**config.mk**
```make
export PLATFORM = ihp-sg13g2
export DESIGN_NAME = srt4_iter_ctrl
export DESIGN_NICKNAME = d
export VERILOG_FILES = /design/src/rtl/srt4_iter_ctrl.sv
export SDC_FILE = /design/constraint.sdc
export NUM_CORES = 1
export LEC_CHECK = 0
export BUFFER_PORTS_ARGS = -buffer_cell sg13g2_buf_2
export CORE_MARGIN = 25
export CORE_UTILIZATION = 30
export CTS_BUF_LIST = sg13g2_buf_2 sg13g2_buf_4 sg13g2_buf_8
export CTS_CLUSTER_DIAMETER = 100
export DETAILED_ROUTE_END_ITERATION = 8
export MAX_ROUTING_LAYER = Metal4
export PLACE_DENSITY_LB_ADDON = 0.3
export SYNTH_ARGS = -nofsm -noshare
export SYNTH_HDL_FRONTEND = slang
export SYNTH_SLANG_ARGS = --single-unit
```
**constraint.sdc**
```tcl
create_clock -name clk -period 1.71 [get_ports clk]
set_clock_uncertainty 0.05 [all_clocks]
set_input_delay 0.0855 -clock clk [delete_from_list [all_inputs] [get_ports clk]]
set_output_delay 0.0855 -clock clk [all_outputs]
set_load 0.005 [all_outputs]
```
**src/rtl/srt4_iter_ctrl.sv**
```systemverilog
// rtl/srt4_iter_ctrl.sv - sequential radix-4 SRT unsigned divider, drives an external digit-selection table
// Define SRT4_REM_EN to add the registered remainder output.
module srt4_iter_ctrl #(
  parameter int WIDTH = 8
) (
  input  logic             clk,
  input  logic             rst,
  input  logic             in_valid,
  output logic             in_ready,
  input  logic [WIDTH-1:0] dividend,
  input  logic [WIDTH-1:0] divisor,
  output logic [5:0]       qs_rem,
  output logic [3:0]       qs_d,
  input  logic [1:0]       qs_q,
  input  logic             qs_neg,
  output logic             out_valid,
  input  logic             out_ready,
  output logic [WIDTH-1:0] quotient,
`ifdef SRT4_REM_EN
  output logic [WIDTH-1:0] remainder,
`endif
  output logic             dz
);

  localparam int ITER = WIDTH / 2 + 1;
  localparam int RW   = WIDTH + 6;
  localparam int QW   = WIDTH + 2;
  localparam int LZW  = $clog2(WIDTH) + 1;
  localparam int CW   = $clog2(ITER + 1);

  typedef enum logic [2:0] {S_IDLE, S_NORM, S_ITER, S_FIX, S_DONE} state_t;

  state_t               state;
  logic [WIDTH-1:0]     x_r, y_r, d_n, d_n_c, quo_c;
  logic [LZW-1:0]       lz, lz_c;
  logic signed [RW-1:0] r, dd, s, r_next;
  logic [QW-1:0]        q_r, qm_r, q_next, qm_next, qf;
  logic [CW-1:0]        cnt;
  logic [RW-1:0]        r_abs;
  logic [RW+1:0]        r_abs3, dd2;

  // Highest set bit wins, so the last match in the ascending loop gives the count.
  always_comb begin
    lz_c = '0;
    for (int i = 0; i < WIDTH; i++)
      if (y_r[i]) lz_c = LZW'(WIDTH - 1 - i);
  end

  assign d_n_c  = y_r << lz_c;
  assign s      = r <<< 2;
  assign qs_rem = s[WIDTH+4:WIDTH-1];
  assign qs_d   = d_n[WIDTH-1:WIDTH-4];

  // Recurrence step and on-the-fly conversion; unused encodings fall through as digit 0.
  always_comb begin
    r_next  = s;
    q_next  = {q_r[QW-3:0], 2'd0};
    qm_next = {qm_r[QW-3:0], 2'd3};
    case ({qs_neg, qs_q})
      3'b001: begin r_next = s - dd;         q_next = {q_r[QW-3:0], 2'd1};  qm_next = {q_r[QW-3:0], 2'd0};  end
      3'b010: begin r_next = s - (dd <<< 1); q_next = {q_r[QW-3:0], 2'd2};  qm_next = {q_r[QW-3:0], 2'd1};  end
      3'b101: begin r_next = s + dd;         q_next = {qm_r[QW-3:0], 2'd3}; qm_next = {qm_r[QW-3:0], 2'd2}; end
      3'b110: begin r_next = s + (dd <<< 1); q_next = {qm_r[QW-3:0], 2'd2}; qm_next = {qm_r[QW-3:0], 2'd1}; end
      default: ;
    endcase
  end

  assign qf    = r[RW-1] ? qm_r : q_r;
  assign quo_c = WIDTH'(qf >> (LZW'(WIDTH) - lz));

`ifdef SRT4_REM_EN
  logic [WIDTH-1:0] prod_lo;
  assign prod_lo = quo_c * y_r;
`endif

  always_ff @(posedge clk or posedge rst) begin
    if (rst) begin
      state     <= S_IDLE;
      x_r       <= '0;
      y_r       <= '0;
      d_n       <= '0;
      lz        <= '0;
      r         <= '0;
      dd        <= '0;
      q_r       <= '0;
      qm_r      <= '0;
      cnt       <= '0;
      quotient  <= '0;
      dz        <= 1'b0;
      in_ready  <= 1'b1;
      out_valid <= 1'b0;
`ifdef SRT4_REM_EN
      remainder <= '0;
`endif
    end else begin
      case (state)
        S_IDLE: if (in_valid) begin
          x_r      <= dividend;
          y_r      <= divisor;
          in_ready <= 1'b0;
          state    <= S_NORM;
        end
        S_NORM: begin
          lz   <= lz_c;
          d_n  <= d_n_c;
          dd   <= {4'b0000, d_n_c, 2'b00};
          r    <= {6'b000000, x_r};
          q_r  <= '0;
          qm_r <= '0;
          cnt  <= '0;
          if (y_r == '0) begin
            quotient  <= '1;
            dz        <= 1'b1;
            out_valid <= 1'b1;
`ifdef SRT4_REM_EN
            remainder <= x_r;
`endif
            state     <= S_DONE;
          end else begin
            state <= S_ITER;
          end
        end
        S_ITER: begin
          r    <= r_next;
          q_r  <= q_next;
          qm_r <= qm_next;
          cnt  <= cnt + 1'b1;
          if (cnt == CW'(ITER - 1)) state <= S_FIX;
        end
        S_FIX: begin
          quotient  <= quo_c;
          dz        <= 1'b0;
          out_valid <= 1'b1;
`ifdef SRT4_REM_EN
          remainder <= x_r - prod_lo;
`endif
          state     <= S_DONE;
        end
        S_DONE: if (out_ready) begin
          out_valid <= 1'b0;
          in_ready  <= 1'b1;
          state     <= S_IDLE;
        end
        default: state <= S_IDLE;
      endcase
    end
  end

  // Convergence bound: 3|R| <= 2D whenever R holds a live partial remainder.
  assign r_abs  = r[RW-1] ? -r : r;
  assign r_abs3 = {2'b00, r_abs} + {1'b0, r_abs, 1'b0};
  assign dd2    = {1'b0, dd, 1'b0};

  assert property (@(posedge clk) disable iff (rst)
    (state == S_ITER || state == S_FIX) |-> (r_abs3 <= dd2));

endmodule

```
==> flow_summary.yaml, run 1 <==
routing:
  detail_route.iter0.violations: 223
  ant_nets: 0
  routed-via-count: 5523
  remaining_drc_errors: 0
  1st_pass_router_iterations: 4
  wl_um: 22600
  vias_per_cell: 5.94
  avgRoutedWirePerCell_um: 24.3
yosys:
  netlist_instances: 734
  number_of_storage_elements_in_the_synthesis_netlist: 77
  post_synth.cell_area_avg_um2: 14.2
  ys.warnings.count: 1
  ys.flop_type: "dfrbpq_1"
  syn_nets: 757
  ys_seq_area_share_pct: 36.1
  post_synth_instance_area_mm2: 0.0104
  synthDistinctLibCells: 32
sta:
  fmax_ghz: 0.519
  finalHoldViolations: 0
  fin_crit_ns: 1.93
  setup_viol_count_final: 7
  timing.final.max_slew_violations: 0
  post-route-period-util_pct: 113
  relSlewSlack_pct: 80.6
  max_slew.worst_pin.slew_ns: 0.487
  unrepaired_setup_endpoints_after_global_routing: "yes"
  finalWorstSetupSlack_ns: -0.215
  drv_fanout: 1
  final.hold.worst_slack_ns: 0.0243
cells_and_area:
  area_growth_syn_to_layout_pct: 20.8
  insertedDiodeCount: 0
  final_stage_net_count: 952
  layout-drive-gt1-share_pct: 14.0
  finished_layout_cells: 930
floorplanning:
  width_of_the_chip_um: 237
  placementRows: 48
  vertical_die_dimension_um: 237
  tap-cell-count: 0
  start_util_pct: 31.0
  io-pin-count: 44
  floorplan.core_area_mm2: 0.0337
  fp.dieArea_mm2: 0.0559
grt:
  grt_antenna_before_repair: 0
  global_route.usage.total_pct: 7.63
  metal3_usage_pct: 8.87
  grt-busiest-layer: "Metal2"
  globalRoute.totalOverflow: 0
  groute.layer.metal2.usage_pct: 13.7
  grt_start_max_net_pins: 17
  via_count_of_the_first_global_routing_pass: 5677
  gr-usage-metal4_pct: 0
  grt_first_pass_wirelength_um: 36200
setup_path:
  worst_setup_path_end_kind: "flop"
  signal_arrival_time_at_the_worst_endpoint_ns: 1.99
  timing.reg2reg.setup_slack_ns: -0.22
  r2r-start: "dd[4]$_DFFE_PP0P_"
  crit-reg2reg-capture: "r[8]$_DFFE_PP0P_"
  worstPathRequired_ns: 1.78
  timing.critical_path.fanout_max: 8
  crit_type: "flop to flop"
  worst_r2r_path_depth: 12
  setup.worst_path.end: "r[8]$_DFFE_PP0P_"
  timing.critical_path.from_type: "flop"
  crit_path_start: "dd[4]$_DFFE_PP0P_"
cts:
  cts_htree_levels: 4
  clk-insertion-delay-late_ns: 0.23
  clock_tree.buffer_depth: 2
  cts-buffers-inserted: 17
  clk_pin_slew_worst_paths_ns: 0.03
  cts_tree: "done"
  cts_num_sinks: 77
  ctsRootBufferMaster: "buf_8"
power_and_ir_drop:
  ir_drop_mv: 10.9
  sequentialPowerShare_pct: 37.2
  cellInternalPower_w: 0.00699
  total_switching_power_w: 0.00381
  cellPowerDensity_mw_per_mm2: 857
  share_clk_of_total_power_pct: 11.2
  power_frac_comb_pct: 51.6
  power_switching_share_pct: 35.3
  p_leak_nw: 1380
placed_design:
  port_buffer_cells: 43
  gp_congestion: 0.599
  dpl.cell_count: 877
  place_hpwl_um: 18000
worst_hold_path:
  worst_hold_path.num_cells: 3
  holdCritPathClass: "input port to flop"
run_status:
  run_status: "finished with violations"
  violations: "fanout limit, setup timing"
job:
  timing.max_cap.violations: 0
## worst max-delay path, stage by stage, from the launching register on
cell	delay (ns)
dfrbpq_2	0.19
buf_8	0.09
buf_1	0.11
or2_1	0.14
o21ai_1	0.11
xor2_1	0.13
nor3_2	0.19
a21o_1	0.16
a21oi_1	0.10
nor4_2	0.15
mux2_1	0.20
and4_1	0.08
or3_1	0.12
## area by class of cell
cell class	count	area, um^2
inverter	61	332
timing repair buffer	254	2340
clock inverter	3	16.3
multi-input combinational	518	5740
clock buffer	17	401
fill	2208	21100
sequential	77	3780
## layer usage
metal   routed length [um]  share of wire, %
Metal5                   0                 0
Metal4                 664               2.9
Metal3                9990                44
Metal2               11900                53
## synthesized netlist by cell type, types with 20 or more instances
cell / number / area share, %
dfrbpq_1: 77 / 36
o21ai_1: 75 / 6.5
nand2_1: 65 / 4.5
inv_1: 61 / 3.2
buf_1: 60 / 4.2
mux2_1: 52 / 9.0
nor2_1: 45 / 3.1
a21oi_1: 37 / 3.2
a22oi_1: 36 / 3.7
nand3_1: 33 / 2.9
nor3_1: 22 / 1.9
xnor2_1: 21 / 2.9
and2_1: 20 / 1.7
## cell usage in the layout, fill, tap and decap left out, types with 7 or more instances in the layout
cell type and count:
buf_8 29, nor4_1 8, nand4_1 10, xor2_1 7
o21ai_1 75, nor2b_1 10, a21oi_1 31, dfrbpq_1 74
dlygate4sd3_1 17, nand3_1 33, nand2b_1 13, a221oi_1 11
and4_1 7, nor3_1 17, a22oi_1 36, mux2_1 52
or2_1 7, nand2_1 62, nor2_1 42, xnor2_1 21
and2_1 20, buf_1 148, buf_2 76, inv_1 64
a21o_1 13
## state kept, by name, indices dropped and copies added, names as in the netlist, 3 cells and up
name and count:
cnt 3, dd 8, lz 3, q_r 10, qm_r 10, quotient 8, r 13, state 3
x_r 8, y_r 8
## cell families (layout without fill, tap and decap cells)
family / count (synthesis) / after routing / synth area share, %
xor+xnor: 28 / 28 / 3.89
flops: 77 / 77 / 36.1
buf+inv: 139 / 335 / 9.96
simple gates: 260 / 260 / 22.2
mux: 58 / 58 / 11.2
compound gates: 172 / 172 / 16.6
## how the worst min path moves through the flow
stage                      from  slack, ns                    to
finish                 in_valid       0.02  state[0]$_DFFE_PP0P_
global route           in_valid       0.01  state[0]$_DFFE_PP0P_
CTS                    in_valid      0.002  state[0]$_DFFE_PP0P_
detailed placement  dividend[5]       0.23    x_r[5]$_DFFE_PP0P_
global placement    dividend[6]       0.23    x_r[6]$_DFFE_PP0P_
floorplan              in_valid       0.16  state[0]$_DFFE_PP0P_
## timing repair
action / in CTS / in global routing
setup endpoints to repair: 7 / 8
hold buffers: 17 / 0
setup buffers: 14 / 4
pin swaps: 22 / 23
hold endpoints to repair: 17 / 0
resized for setup: 16 / 11
## power groups by stage
| stage | combinational [W] | clock [W] | sequential, W |
|---|---|---|---|
| 5_1_grt | 0.00617 | 0.00132 | 0.00411 |
| 6_report | 0.00558 | 0.00121 | 0.00402 |
| 2_1_floorplan | 0.00379 | 0 | 0.00379 |
| 3_3_place_gp | 0.00530 | 0 | 0.00404 |
| 4_1_cts | 0.00551 | 0.00125 | 0.00403 |
| 3_5_place_dp | 0.00533 | 0 | 0.00404 |
## per-stage QoR
step	instance area, um^2	utilization (%)	TNS [ns]	setup slack, ns	total power (W)
after floorplan	10500	-	-0.0619	-0.0619	0.00758
after global placement	11700	34.7	-1.64	-0.280	0.00934
after detailed placement	11700	34.7	-1.95	-0.331	0.00937
after CTS	12500	37.2	-1.26	-0.234	0.0108
after global routing	12600	37.4	-2.23	-0.350	0.0116
final	12600	37.4	-1.20	-0.215	0.0108
No activity file was read; power rests on OpenSTA's default activity.
==> run 2, diff against run 1 <==
==> constraint.sdc (replaced) <==
create_clock -name clk -period 1.71 [get_ports clk]
set_clock_uncertainty 0.05 [all_clocks]
set_input_delay 0.513 -clock clk [delete_from_list [all_inputs] [get_ports clk]]
set_output_delay 0.513 -clock clk [all_outputs]
set_load 0.1 [all_outputs]
==> run 2 against run 1 <==
Against the previous run: fmax decreased by 9.9%; final cell count decreased by 0.75%; total power increased by 4.6%; critical endpoint is now r[9]$_DFFE_PP0P_; combinational power increased by 8.4%; the run still ends with fanout limit, setup timing unresolved; routed wire length decreased by 1.6%; flip-flop and latch count unchanged; global-route usage decreased by 0.12 points.
==> flow_summary.yaml, run 2 (synthesis results as in run 1) <==
run_status:
  run_status: "finished with violations"
  violations: "fanout limit, setup timing"
grt:
  grt_start_max_net_pins: 17
  grt_first_pass_wirelength_um: 35600
  via_count_of_the_first_global_routing_pass: 5655
  grt_antenna_before_repair: 0
  globalRoute.totalOverflow: 0
  global_route.usage.total_pct: 7.51
cts:
  cts_tree: "done"
  clk_pin_slew_worst_paths_ns: 0.03
  cts_num_sinks: 77
  ctsRootBufferMaster: "buf_8"
  clk-insertion-delay-late_ns: 0.23
  post_cts_hold_buffer_count: 0
  clock_tree.buffer_depth: 2
  cts_htree_levels: 4
  cts-buffers-inserted: 17
floorplanning:
  tap-cell-count: 0
  vertical_die_dimension_um: 237
  start_util_pct: 31.0
  io-pin-count: 44
  placementRows: 48
  fp.dieArea_mm2: 0.0559
  floorplan.core_area_mm2: 0.0337
  width_of_the_chip_um: 237
cells_and_area:
  layout-drive-gt1-share_pct: 14.0
  final_stage_net_count: 945
  register_bank_with_the_most_flops: "r"
  area_growth_syn_to_layout_pct: 18.6
  largest_reg_flops: 13
  final_common_cell: "buf_1"
  insertedDiodeCount: 0
  layout_common_cells: "buf_1 (153), buf_2 (80), o21ai_1 (75), dfrbpq_1 (75), nand2_1 (64)"
  final_core_util_pct: 36.7
  top_regs: "r x13, q_r x10, qm_r x10"
worst_hold_path:
  holdCritPathClass: "flop to flop"
  min-delay-start: "quotient[3]$_DFFE_PP0P_"
  worst_hold_path.num_cells: 2
  min_to: "quotient[3]$_DFFE_PP0P_"
routing:
  detail_route.iter0.violations: 233
  wl_um: 22200
  vias_per_cell: 6.02
  ant_nets: 0
  1st_pass_router_iterations: 4
  remaining_drc_errors: 0
  avgRoutedWirePerCell_um: 24.0
  routed-via-count: 5560
sta:
  drv_fanout: 1
  max_slew.worst_pin.slew_ns: 0.414
  finalWorstSetupSlack_ns: -0.427
  post-route-period-util_pct: 125
  fin_setup_tns_ns: -2.60
  fmax_ghz: 0.468
  final.hold.worst_slack_ns: 0.245
  timing.final.max_slew_violations: 0
  fin_crit_ns: 2.14
  finalHoldViolations: 0
  relSlewSlack_pct: 83.5
  setup_viol_count_final: 8
  unrepaired_setup_endpoints_after_global_routing: "yes"
setup_path:
  worstPathRequired_ns: 1.77
  timing.reg2reg.setup_slack_ns: -0.33
  timing.critical_path.from_type: "input port"
  crit_type: "input port to flop"
  r2r-start: "dd[4]$_DFFE_PP0P_"
  worst_setup_path_end_kind: "flop"
  crit-reg2reg-capture: "r[9]$_DFFE_PP0P_"
  timing.critical_path.fanout_max: 5
  worst_r2r_path_depth: 16
  signal_arrival_time_at_the_worst_endpoint_ns: 2.19
placed_design:
  gp_congestion: 0.600
  place_hpwl_um: 18000
  port_buffer_cells: 43
  place_worst_setup_slack_ns: -0.778
job:
  timing.max_cap.violations: 0
power_and_ir_drop:
  cellPowerDensity_mw_per_mm2: 913
  p_leak_nw: 1390
  post-layout-total-power_w: 0.0113
  ir_drop_mv: 9.94
## run 2: changes by cell type in the layout (fill, tap and decap cells not counted), sizes merged
cell / previous run / this run
dlygate4sd3: 17 / 0
buf: 254 / 264
## run 2: critical path, cell delays in order
cell and delay [ns]:
buf_16 0.06, nand3b_1 0.13, buf_8 0.11, mux2_1 0.12, a221oi_1 0.18, a221oi_1 0.11
buf_2 0.11, o21ai_1 0.10, buf_2 0.12, nand3_1 0.14, o21ai_1 0.16, and4_1 0.19
or3_1 0.08, nand3_1 0.05
## run 2: timing repair
action                     in CTS  in global routing
gates resized for setup        16                  9
setup buffers                  13                  4
pin swaps                      22                 13
setup endpoints to repair      17                 21
## run 2: worst max path at each step
| stage | from | to | slack [ns] | cells past startpoint |
|---|---|---|---|---|
| floorplan | qs_neg | r[9]$_DFFE_PP0P_ | -0.39 | 13 |
| global placement | qs_q[1] | r[13]$_DFFE_PP0P_ | -0.72 | 15 |
| detailed placement | qs_q[1] | r[8]$_DFFE_PP0P_ | -0.78 | 13 |
| CTS | qs_q[1] | r[9]$_DFFE_PP0P_ | -0.42 | 14 |
| global route | qs_q[1] | r[9]$_DFFE_PP0P_ | -0.55 | 14 |
| finish | qs_q[1] | r[9]$_DFFE_PP0P_ | -0.43 | 14 |
## run 2: stage by stage
step	instances	area (um^2)
final	923	12400
after global routing	923	12400
after CTS	921	12300
after detailed placement	889	11700
after global placement	889	11700
after floorplan	734	10500
## run 2: power breakdown
part	total [W]	internal [W]	switching [W]
combinational	0.00605	0.00258	0.00346
sequential	0.00404	0.00353	0.000505
clock	0.00121	0.000728	0.000486
## run 2: cell type report
| class | count | area [um^2] |
|---|---|---|
| sequential | 77 | 3780 |
| fill | 2213 | 21300 |
| multi-input combinational | 518 | 5710 |
| timing repair buffer | 247 | 2140 |
| clock inverter | 3 | 16.3 |
| clock buffer | 17 | 401 |
| inverter | 61 | 334 |
## run 2: layer usage
layer	vias to the layer above	wire length (um)	GRT usage, %
Metal5	-	0	-
Metal2	2470	11500	13.3
Metal4	0	784	0
Metal3	104	9880	8.90
Metal1	2986	-	-
==> run 3, diff against run 2 <==
==> constraint.sdc (replaced) <==
create_clock -name clk -period 1.71 [get_ports clk]
set_clock_uncertainty 0.05 [all_clocks]
set_input_delay 0.342 -clock clk [delete_from_list [all_inputs] [get_ports clk]]
set_output_delay 0.342 -clock clk [all_outputs]
set_load 0.1 [all_outputs]
==> run 3 against run 2 <==
Against the previous run: the run still ends with fanout limit, setup timing unresolved; sequential power is essentially flat; final area is 1.9% higher; clock power barely moved; die area stayed put; routed wire length is 2.3% higher; fmax grew 8.0%; combinational power increased by 5.0%; clock-buffer cell count stayed put; setup slack improved by 0.16 ns; final cell count decreased by 0.22%.
==> flow_summary.yaml, run 3 (synthesis results as in run 1) <==
worst_hold_path:
  holdCritPathClass: "flop to flop"
routing:
  ant_nets: 0
  1st_pass_router_iterations: 4
  wl_um: 22700
  routed-via-count: 5526
  avgRoutedWirePerCell_um: 24.6
  vias_per_cell: 6.00
  remaining_drc_errors: 0
  detail_route.iter0.violations: 248
cts:
  ctsRootBufferMaster: "buf_8"
  cts_num_sinks: 77
  cts-buffers-inserted: 17
  clock_tree.buffer_depth: 2
  cts_tree: "done"
  post_cts_hold_buffer_count: 0
  clk_pin_slew_worst_paths_ns: 0.03
  cts_htree_levels: 4
  clk-insertion-delay-late_ns: 0.23
cells_and_area:
  top_regs: "r x13, q_r x10, qm_r x10"
  register_bank_with_the_most_flops: "r"
  layout_common_cells: "buf_1 (150), o21ai_1 (75), dfrbpq_1 (73)"
  final_common_cell: "buf_1"
  layout-drive-gt1-share_pct: 16.0
  area_growth_syn_to_layout_pct: 20.8
  largest_reg_flops: 13
  n_fill_cell: 2232
  final_stage_net_count: 943
  final_core_util_pct: 37.4
  insertedDiodeCount: 0
setup_path:
  crit_type: "input port to flop"
  critical_path_depth: 15
  signal_arrival_time_at_the_worst_endpoint_ns: 2.04
  timing.reg2reg.setup_slack_ns: -0.27
  critical_path.top_delay_family: "simple AND/OR/NAND/NOR gates"
  worst_setup_path_end_kind: "flop"
  crit_path_max_delay_cell_type: "a221oi_1"
  worstPathRequired_ns: 1.77
  r2r-start: "dd[4]$_DFFE_PP0P_"
  cp_slowest_stage_delay_ns: 0.19
  worst_r2r_path_depth: 14
  timing.critical_path.fanout_max: 5
  crit-reg2reg-capture: "r[7]$_DFFE_PP0P_"
  setup.worst_path.end: "r[7]$_DFFE_PP0P_"
  timing.critical_path.from_type: "input port"
  crit_path_start: "qs_q[1]"
  buffers_plus_inverters_on_the_worst_setup_path: 5
  critical_path_cell_sequence: "buf_8 -> nand3b_1 -> buf_4 -> mux2_1 -> a221oi_1 -> a221oi_1 -> buf_2 -> buf_2 -> buf_8 -> nor2_2 -> or4_1 -> nand4_1 -> mux2_1 -> and4_1 -> nor3_2"
sta:
  fmax_ghz: 0.506
  timing.final.max_slew_violations: 0
  fin_crit_ns: 1.98
  finalHoldViolations: 0
  fin_setup_tns_ns: -1.46
  post-route-period-util_pct: 116
  finalWorstSetupSlack_ns: -0.268
  relSlewSlack_pct: 86.9
  unrepaired_setup_endpoints_after_global_routing: "yes"
  drv_fanout: 1
  max_slew.worst_pin.slew_ns: 0.330
  setup_viol_count_final: 7
floorplanning:
  floorplan.core_area_mm2: 0.0337
  start_util_pct: 31.0
  fp.dieArea_mm2: 0.0559
  placementRows: 48
  tap-cell-count: 0
  io-pin-count: 44
  vertical_die_dimension_um: 237
  width_of_the_chip_um: 237
placed_design:
  place_hpwl_um: 17900
  port_buffer_cells: 43
  gp_congestion: 0.610
grt:
  global_route.usage.total_pct: 7.51
  grt_antenna_before_repair: 0
  grt_first_pass_wirelength_um: 35400
  grt_start_max_net_pins: 17
  via_count_of_the_first_global_routing_pass: 5644
  globalRoute.totalOverflow: 0
power_and_ir_drop:
  p_leak_nw: 1370
  cellPowerDensity_mw_per_mm2: 921
  ir_drop_mv: 11.5
job:
  timing.max_cap.violations: 0
run_status:
  run_status: "finished with violations"
  violations: "fanout limit, setup timing"
[run 3: cell count changes in the layout (fill, tap and decap cells not counted), moves of 2 or more]
| cell | before | now |
|---|---|---|
| nor2_2 | 2 | 5 |
| dfrbpq_2 | 2 | 4 |
| dfrbpq_1 | 75 | 73 |
| buf_2 | 80 | 70 |
| nand2_1 | 64 | 59 |
| nor4_2 | 2 | 5 |
| buf_8 | 25 | 32 |
| nor3_2 | 3 | 6 |
| buf_1 | 153 | 150 |
| nand2_2 | 1 | 6 |
| nor2_1 | 43 | 40 |
| nor3_1 | 19 | 16 |
| nor4_1 | 9 | 6 |
| buf_4 | 5 | 8 |
[run 3: layout make-up]
cell class / count / area [um^2] / share of cell area (%)
timing repair buffer: 245 / 2280 / 18.1
sequential: 77 / 3780 / 30.0
inverter: 61 / 334 / 2.65
clock inverter: 3 / 16.3 / 0.129
multi-input combinational: 518 / 5800 / 46.0
clock buffer: 17 / 401 / 3.18
[run 3: timing repair]
item,CTS,global route
setup buffers,15,14
endpoints found under the setup margin,8,8
resized for setup,26,31
pin swaps,27,48
[run 3: how the worst min path moves through the flow]
| stage | startpoint | endpoint | slack, ns | cells after the start |
|---|---|---|---|---|
| after detailed placement | quotient[3]$_DFFE_PP0P_ | quotient[3]$_DFFE_PP0P_ | 0.24 | 2 |
| after global routing | dividend[3] | x_r[3]$_DFFE_PP0P_ | 0.22 | 2 |
| after floorplan | in_ready$_DFFE_PP1P_ | in_ready$_DFFE_PP1P_ | 0.22 | 2 |
| final | quotient[3]$_DFFE_PP0P_ | quotient[3]$_DFFE_PP0P_ | 0.24 | 2 |
| after global placement | quotient[3]$_DFFE_PP0P_ | quotient[3]$_DFFE_PP0P_ | 0.23 | 2 |
| after CTS | dividend[5] | x_r[5]$_DFFE_PP0P_ | 0.23 | 2 |
[run 3: metal layers]
layer / global-route usage [%] / vias to the layer above / wire length [um] / share of wire [%]
Metal5: - / - / 0 / 0
Metal4: 0 / 0 / 824 / 3.6
Metal3: 8.84 / 83 / 9970 / 44
Metal2: 13.3 / 2463 / 11900 / 52
Metal1: - / 2980 / - / -
[run 3: through the flow]
step                      worst slack (ns)  area (um^2)  hold WS (ns)  std cells  power (W)
after floorplan                     -0.223        10500         0.222        734    0.00828
after global placement              -0.579        11700         0.234        879    0.00997
after detailed placement            -0.591        11700         0.236        879    0.00999
after CTS                           -0.201        12300         0.232        913     0.0115
after global routing                -0.409        12600         0.218        921     0.0124
final                               -0.268        12600         0.243        921     0.0116
[run 3: where the power goes]
group          internal [W]  switching (W)  total (W)
Clock              0.000728       0.000487    0.00122
Combinational       0.00280        0.00356    0.00635
Sequential          0.00354       0.000510    0.00405
[run 3: tightest hold or removal path, stage by stage, from the launching register on]
cell and delay, ns:
dfrbpq_1 0.18, inv_1 0.03, a21oi_1 0.05
